$ cat src/rtl/forward_transform_tile_engine.sv
// Forward 4x4 transform tile engine.
// Walks a FRAME_W x FRAME_H frame in raster-ordered 4x4 tiles, fetches each tile from a
// 1-cycle-latency pixel store, applies T = M*X*M^T (M = integer DCT or Hadamard) and streams
// the 16 coefficients of each tile over a valid/ready port.
module forward_transform_tile_engine #(
  parameter int unsigned PIX_W   = 9,
  parameter int unsigned FRAME_W = 8,
  parameter int unsigned FRAME_H = 8,
  localparam int unsigned ADDR_W = $clog2(FRAME_W * FRAME_H),
  localparam int unsigned COEF_W = PIX_W + 7,
  localparam int unsigned NT     = (FRAME_W / 4) * (FRAME_H / 4),
  localparam int unsigned TILE_W = (NT > 1) ? $clog2(NT) : 1
) (
  input  logic              in_clk,
  input  logic              in_rst_n,
  input  logic              in_start,
  input  logic              in_mode,
  input  logic              in_abort,
  output logic [ADDR_W-1:0] out_mem_addr,
  input  logic [PIX_W-1:0]  in_mem_data,
  output logic [COEF_W-1:0] out_coef,
  output logic              out_coef_valid,
  input  logic              in_coef_ready,
  output logic [3:0]        out_coef_idx,
  output logic [TILE_W-1:0] out_tile_idx,
  output logic              out_busy,
  output logic              out_done
);

  localparam int unsigned TILES_X = FRAME_W / 4;
  localparam int unsigned TILES_Y = FRAME_H / 4;
  localparam int unsigned TX_W    = (TILES_X > 1) ? $clog2(TILES_X) : 1;
  localparam int unsigned TY_W    = (TILES_Y > 1) ? $clog2(TILES_Y) : 1;

  localparam logic [2:0] StIdle = 3'd0;
  localparam logic [2:0] StLoad = 3'd1;
  localparam logic [2:0] StLast = 3'd2;
  localparam logic [2:0] StRow  = 3'd3;
  localparam logic [2:0] StCol  = 3'd4;
  localparam logic [2:0] StEmit = 3'd5;
  localparam logic [2:0] StDone = 3'd6;

  logic [2:0]        state_q, state_d;
  logic [3:0]        cnt_q, cnt_d;
  logic [3:0]        idx_q, idx_d;
  logic [TILE_W-1:0] tile_q, tile_d;
  logic [TX_W-1:0]   tx_q, tx_d;
  logic [TY_W-1:0]   ty_q, ty_d;
  logic              mode_q, mode_d;
  // Tracks which X entry the pixel arriving this cycle belongs to (read latency of 1).
  logic              cap_vld_q, cap_vld_d;
  logic [3:0]        cap_idx_q, cap_idx_d;

  logic [PIX_W-1:0]         x_q [16];
  logic [PIX_W-1:0]         x_d [16];
  logic signed [COEF_W-1:0] y_q [16];
  logic signed [COEF_W-1:0] y_d [16];
  logic signed [COEF_W-1:0] t_q [16];
  logic signed [COEF_W-1:0] t_d [16];
  logic signed [COEF_W-1:0] y_calc [16];
  logic signed [COEF_W-1:0] t_calc [16];

  logic [ADDR_W-1:0] row_a, col_a, addr_calc;

  // Row i of the selected matrix as four 3-bit two's-complement weights, column 0 in the MSBs.
  function automatic logic [11:0] row_weights(input logic mode, input logic [1:0] i);
    logic [11:0] row;
    case ({mode, i})
      3'b000, 3'b100: row = 12'b001_001_001_001;
      3'b001:         row = 12'b010_001_111_110;
      3'b010, 3'b110: row = 12'b001_111_111_001;
      3'b011:         row = 12'b001_110_010_111;
      3'b101:         row = 12'b001_001_111_111;
      3'b111:         row = 12'b001_111_001_111;
      default:        row = '0;
    endcase
    return row;
  endfunction

  // M[i][k] * v using only negate and shift, since weights are in {-2,-1,1,2}.
  function automatic logic signed [COEF_W-1:0] scale(input logic mode, input logic [1:0] i,
                                                     input logic [1:0] k,
                                                     input logic signed [COEF_W-1:0] v);
    logic [11:0] row;
    logic [2:0]  w;
    logic signed [COEF_W-1:0] res;
    row = row_weights(mode, i);
    case (k)
      2'd0:    w = row[11:9];
      2'd1:    w = row[8:6];
      2'd2:    w = row[5:3];
      default: w = row[2:0];
    endcase
    case (w)
      3'b001:  res = v;
      3'b111:  res = -v;
      3'b010:  res = v <<< 1;
      3'b110:  res = -(v <<< 1);
      default: res = '0;
    endcase
    return res;
  endfunction

  // Row pass: Y = X * M^T.
  always_comb begin
    logic signed [COEF_W-1:0] acc;
    y_calc = '{default: '0};
    for (int r = 0; r < 4; r++) begin
      for (int j = 0; j < 4; j++) begin
        acc = '0;
        for (int c = 0; c < 4; c++) begin
          acc = acc + scale(mode_q, 2'(j), 2'(c),
                            $signed({{(COEF_W - PIX_W){1'b0}}, x_q[r * 4 + c]}));
        end
        y_calc[r * 4 + j] = acc;
      end
    end
  end

  // Column pass: T = M * Y.
  always_comb begin
    logic signed [COEF_W-1:0] acc;
    t_calc = '{default: '0};
    for (int u = 0; u < 4; u++) begin
      for (int v = 0; v < 4; v++) begin
        acc = '0;
        for (int r = 0; r < 4; r++) begin
          acc = acc + scale(mode_q, 2'(u), 2'(r), y_q[r * 4 + v]);
        end
        t_calc[u * 4 + v] = acc;
      end
    end
  end

  // Raster address of tile pixel (r, c) = cnt[3:2], cnt[1:0].
  always_comb begin
    row_a     = ADDR_W'({ty_q, cnt_q[3:2]});
    col_a     = ADDR_W'({tx_q, cnt_q[1:0]});
    addr_calc = row_a * ADDR_W'(FRAME_W) + col_a;
  end

  // Control FSM next state; abort overrides every transition.
  always_comb begin
    state_d   = state_q;
    cnt_d     = cnt_q;
    idx_d     = idx_q;
    tile_d    = tile_q;
    tx_d      = tx_q;
    ty_d      = ty_q;
    mode_d    = mode_q;
    cap_vld_d = 1'b0;
    cap_idx_d = cnt_q;
    case (state_q)
      StIdle: begin
        if (in_start && !in_abort) begin
          state_d = StLoad;
          mode_d  = in_mode;
          tile_d  = '0;
          tx_d    = '0;
          ty_d    = '0;
          cnt_d   = '0;
          idx_d   = '0;
        end
      end
      StLoad: begin
        cap_vld_d = 1'b1;
        // Hold cnt at 15 so the address stays put during LAST.
        if (cnt_q == 4'd15) state_d = StLast;
        else                cnt_d   = cnt_q + 4'd1;
      end
      StLast: begin
        cnt_d   = '0;
        state_d = StRow;
      end
      StRow: state_d = StCol;
      StCol: state_d = StEmit;
      StEmit: begin
        if (in_coef_ready) begin
          if (idx_q == 4'd15) begin
            idx_d = '0;
            if (tile_q == TILE_W'(NT - 1)) begin
              state_d = StDone;
            end else begin
              state_d = StLoad;
              tile_d  = tile_q + TILE_W'(1);
              if (tx_q == TX_W'(TILES_X - 1)) begin
                tx_d = '0;
                ty_d = ty_q + TY_W'(1);
              end else begin
                tx_d = tx_q + TX_W'(1);
              end
            end
          end else begin
            idx_d = idx_q + 4'd1;
          end
        end
      end
      StDone:  state_d = StIdle;
      default: state_d = StIdle;
    endcase
    if (in_abort) begin
      state_d   = StIdle;
      cnt_d     = '0;
      idx_d     = '0;
      cap_vld_d = 1'b0;
    end
  end

  // Datapath next state: pixel capture and the two registered transform passes.
  always_comb begin
    x_d = x_q;
    y_d = y_q;
    t_d = t_q;
    if (cap_vld_q) x_d[cap_idx_q] = in_mem_data;
    if (state_q == StRow) y_d = y_calc;
    if (state_q == StCol) t_d = t_calc;
  end

  // State and datapath registers.
  always_ff @(posedge in_clk or negedge in_rst_n) begin
    if (!in_rst_n) begin
      state_q   <= StIdle;
      cnt_q     <= '0;
      idx_q     <= '0;
      tile_q    <= '0;
      tx_q      <= '0;
      ty_q      <= '0;
      mode_q    <= 1'b0;
      cap_vld_q <= 1'b0;
      cap_idx_q <= '0;
      for (int i = 0; i < 16; i++) begin
        x_q[i] <= '0;
        y_q[i] <= '0;
        t_q[i] <= '0;
      end
    end else begin
      state_q   <= state_d;
      cnt_q     <= cnt_d;
      idx_q     <= idx_d;
      tile_q    <= tile_d;
      tx_q      <= tx_d;
      ty_q      <= ty_d;
      mode_q    <= mode_d;
      cap_vld_q <= cap_vld_d;
      cap_idx_q <= cap_idx_d;
      x_q       <= x_d;
      y_q       <= y_d;
      t_q       <= t_d;
    end
  end

  // Outputs decoded from state; coefficient and address forced to 0 when not meaningful.
  always_comb begin
    out_coef_valid = (state_q == StEmit);
    out_coef       = out_coef_valid ? t_q[idx_q] : '0;
    out_coef_idx   = idx_q;
    out_tile_idx   = tile_q;
    out_busy       = (state_q != StIdle);
    out_done       = (state_q == StDone);
    out_mem_addr   = (state_q == StLoad || state_q == StLast) ? addr_calc : '0;
  end

endmodule
$ cat config.mk
export PLATFORM = asap7
export DESIGN_NAME = forward_transform_tile_engine
export DESIGN_NICKNAME = d
export VERILOG_FILES = /design/src/rtl/forward_transform_tile_engine.sv
export SDC_FILE = /design/constraint.sdc
export NUM_CORES = 2
export LEC_CHECK = 0
export ABC_AREA = 1
export BUFFER_PORTS_ARGS = -buffer_cell BUFx2_ASAP7_75t_R
export CAP_MARGIN = 20
export CORE_MARGIN = 2.5
export CORE_UTILIZATION = 25
export CORNER = TC
export DETAILED_ROUTE_END_ITERATION = 6
export SLEW_MARGIN = 20
export SYNTH_ARGS = -nofsm -noshare
export SYNTH_HDL_FRONTEND = slang
export SYNTH_SLANG_ARGS = --single-unit
$ cat constraint.sdc
# times in ps, capacitances in fF
create_clock -name in_clk -period 1120 [get_ports in_clk]
set_clock_uncertainty 20 [all_clocks]
set_input_delay 112 -clock in_clk [delete_from_list [all_inputs] [get_ports in_clk]]
set_output_delay 112 -clock in_clk [all_outputs]
set_load 5 [all_outputs]
==> results.py <==
metrics = {
    "floorplan": {
        "dieArea_sq_um": 4350,
        "ios": 46,
        "die_h_um": 65.9,
        "rows": 224,
        "initial_utilization": 0.252,
        "die_x_um": 65.9,
        "core_sq_um": 3680,
    },
    "job": {
        "max_cap_viol_count": 0,
    },
    "yosys": {
        "synth-seq-cells": 585,
        "synth.area.top_cells": "DFFASRHQNx1 (24%), FAx1 (17%), AO21x1 (10%)",
        "synthTopCellsByCount": "INVx1 (1406), AO21x1 (1061), NOR2x1 (957)",
        "yosysMostFrequentCell": "INVx1",
        "syn_area_sq_um": 928,
        "synth_flop_cell": "DFFASRHQNx1",
        "synth_top_area_share": 0.239,
        "ys_async_sr_fraction": 1.00,
        "yosysUniqueCellTypes": 50,
        "synth_top_area_cell": "DFFASRHQNx1",
        "ys_warn_count": 1,
        "yosysSeqAreaShare": 0.239,
        "synth_cells": 7491,
        "avgSynthCellArea_sq_um": 0.124,
    },
    "final_layout": {
        "final_net_count": 8714,
        "drive_gt1_frac": 0.200,
        "n_antenna_cell": 0,
        "synthToLayoutAreaGrowth_pct": 5.92,
    },
    "timing": {
        "period_minus_slack_ps": 932,
        "finalCritPeriodShare": 0.832,
        "setup_tns_ps": 0,
        "fmax_mhz": 1070,
        "slew-limit-headroom": 0.115,
        "drv_slew": 0,
        "rsz0062_at_grt": "no",
        "setup_viol": 0,
        "tightest_slew_ps": 283,
        "finalHoldViolCount": 0,
    },
    "drt": {
        "avgRoutedWirePerCell_um": 3.06,
        "viasPerCell": 7.60,
        "drc": 0,
        "drt_iter0_markers": 1975,
        "ant_nets": 0,
        "dr.pass1.iters": 5,
        "num_vias": 65600,
        "routed_wl_um": 26400,
    },
    "clock_tree": {
        "cts_hold_buf": 1,
        "cts_tree": "done",
        "clk_latency_ps": 98,
        "clock-root-buffer": "BUFx16f",
        "numCtsBuffers": 38,
        "clock_sinks": 585,
        "cts_setup_buffers": 0,
        "htreeDepth": 2,
        "cts_resized": 0,
        "clkTransAtPathRegs_ps": 19,
        "cts.path.max_buffers": 3,
    },
    "worst_setup_path": {
        "cp.arrival_ps": 800,
        "r2r_slack_ps": 288,
        "setup.worst_path.start_class": "register",
        "cp-end-kind": "primary output",
        "r2r_cells": 19,
        "crit_type": "register to primary output",
        "worstPathRequired_ps": 988,
        "critPathMaxFanout": 31,
    },
    "run_status": {
        "outcome": "finished, final reports clean",
    },
    "global_routing": {
        "grt_use_total": 0.0711,
        "grt_pass1_wl_um": 37400,
        "overflow": 0,
        "grt_pass1_vias": 56400,
        "grt_max_degree": 110,
    },
    "placed_design": {
        "gp_congestion": 0.625,
        "dp_hpwl_um": 22000,
        "io_buffers": 45,
    },
    "worst_hold_path": {
        "hp-class": "input port to asynchronous set/reset pin",
    },
}
-- worst max-delay path, cell delays in order, from the launching register on --
cell and delay, ps:
DFFASRHQNx1 120, INVx1 85, NOR2x1 121, INVx1 110, BUFx3 67, OA21x2 43
OA211x2 35, OR3x1 32, AOI21x1 21, BUFx2 41
-- sequential cells by signal, indices dropped and copies added (netlist names) --
| register | flops |
|---|---|
| y_q | 180 |
| ty_q | 1 |
| t_q | 240 |
| cap_idx_d | 4 |
| state_q | 3 |
| mode_q | 1 |
| cap_vld_q | 1 |
| cap_idx_q | 4 |
| tx_q | 1 |
| out_tile_idx | 2 |
| x_q | 144 |
| out_coef_idx | 4 |
-- worst paths after layout --
kind / start / endpoint
min: in_rst_n / x_q[114]$_DFFE_PN0P_
max reg2reg: mode_q$_DFFE_PN0P_ / y_q[202]$_DFFE_PN0P_
min reg2reg: t_q[221]$_DFFE_PN0P_ / t_q[221]$_DFFE_PN0P_
max in group asynchronous: in_rst_n / t_q[180]$_DFFE_PN0P_
min in group in_clk: in_abort / state_q[0]$_DFFE_PN0P_
max: out_coef_idx[0]$_DFFE_PN0P_ / out_coef[11]
-- stage by stage --
| stage | utilization | hold WS, ps | cells | setup WS (ps) | instance area [sq um] |
|---|---|---|---|---|---|
| finish | 0.267 | 20.0 | 8630 | 188 | 983 |
| detailed placement | 0.261 | 36.8 | 8556 | 311 | 960 |
| global placement | 0.261 | 36.4 | 8556 | 310 | 960 |
| floorplan | - | 33.8 | 8075 | 361 | 954 |
| CTS | 0.267 | 19.0 | 8625 | 197 | 981 |
| global route | 0.267 | 16.4 | 8630 | 171 | 983 |
-- cell usage in the layout (no fill, tap or decap), types with 7 or more instances in the layout --
cell type,netlist,layout
BUFx24,0,40
NAND2x2,32,32
AND2x4,9,9
OAI21x1,137,137
OAI22x1,90,90
DFFASRHQNx1,585,585
OR3x1,82,82
AND2x2,351,351
AO22x1,86,86
AO21x1,1061,1061
INVx1,1406,1403
BUFx6f,12,10
NAND2x1,273,273
XOR2x1,17,17
NAND3x1,17,17
OR2x2,48,48
AO32x1,7,7
OA21x2,220,220
BUFx2,260,52
OA22x2,39,39
NOR2x2,18,18
AOI22x1,25,25
BUFx3,7,29
AO221x1,22,22
XNOR2x2,122,122
XOR2x2,461,461
AOI21x1,98,98
INVx4,1,9
OA211x2,72,72
AND3x1,117,117
TIEHIx1,1,585
FAx1,771,771
NOR2x1,957,957
NOR3x1,8,8
INVx2,36,36
-- cells by family (layout without fill, tap and decap cells) --
family / Yosys count / count (layout) / synth area share
AOI/OAI and AO/OA: 1868 / 1868 / 0.205
xor gates and xnor gates: 604 / 604 / 0.105
adders and majority gates: 777 / 777 / 0.170
buffers and inverters: 1724 / 1605 / 0.0918
DFF: 585 / 585 / 0.239
other: 1 / 585 / 0.0000471
and+or+nand+nor: 1932 / 1932 / 0.189
-- per-layer routing --
layer	part of all wire	up-vias	track usage	wire length [um]
M7	0	-	0	0
M5	0.010	2	0.00552	272
M2	0.37	38800	0.173	9700
M4	0.14	182	0.0258	3800
M3	0.48	4579	0.141	12600
M1	-	22000	-	-
M6	0.000076	0	0	2
-- final cells by class --
| cell class | count | area, sq um |
|---|---|---|
| fill | 16400 | 2700 |
| multi-input combinational | 5181 | 621 |
| sequential | 585 | 222 |
| inverter | 1444 | 63.9 |
| tie | 585 | 25.6 |
| tap | 674 | 19.7 |
| clock buffer | 54 | 19.0 |
| timing repair buffer | 93 | 10.1 |
| clock inverter | 14 | 1.90 |
Power is left out: the tool's default activity adds up to more than one toggle a clock period on the data nets, which glitch-free logic cannot reach.
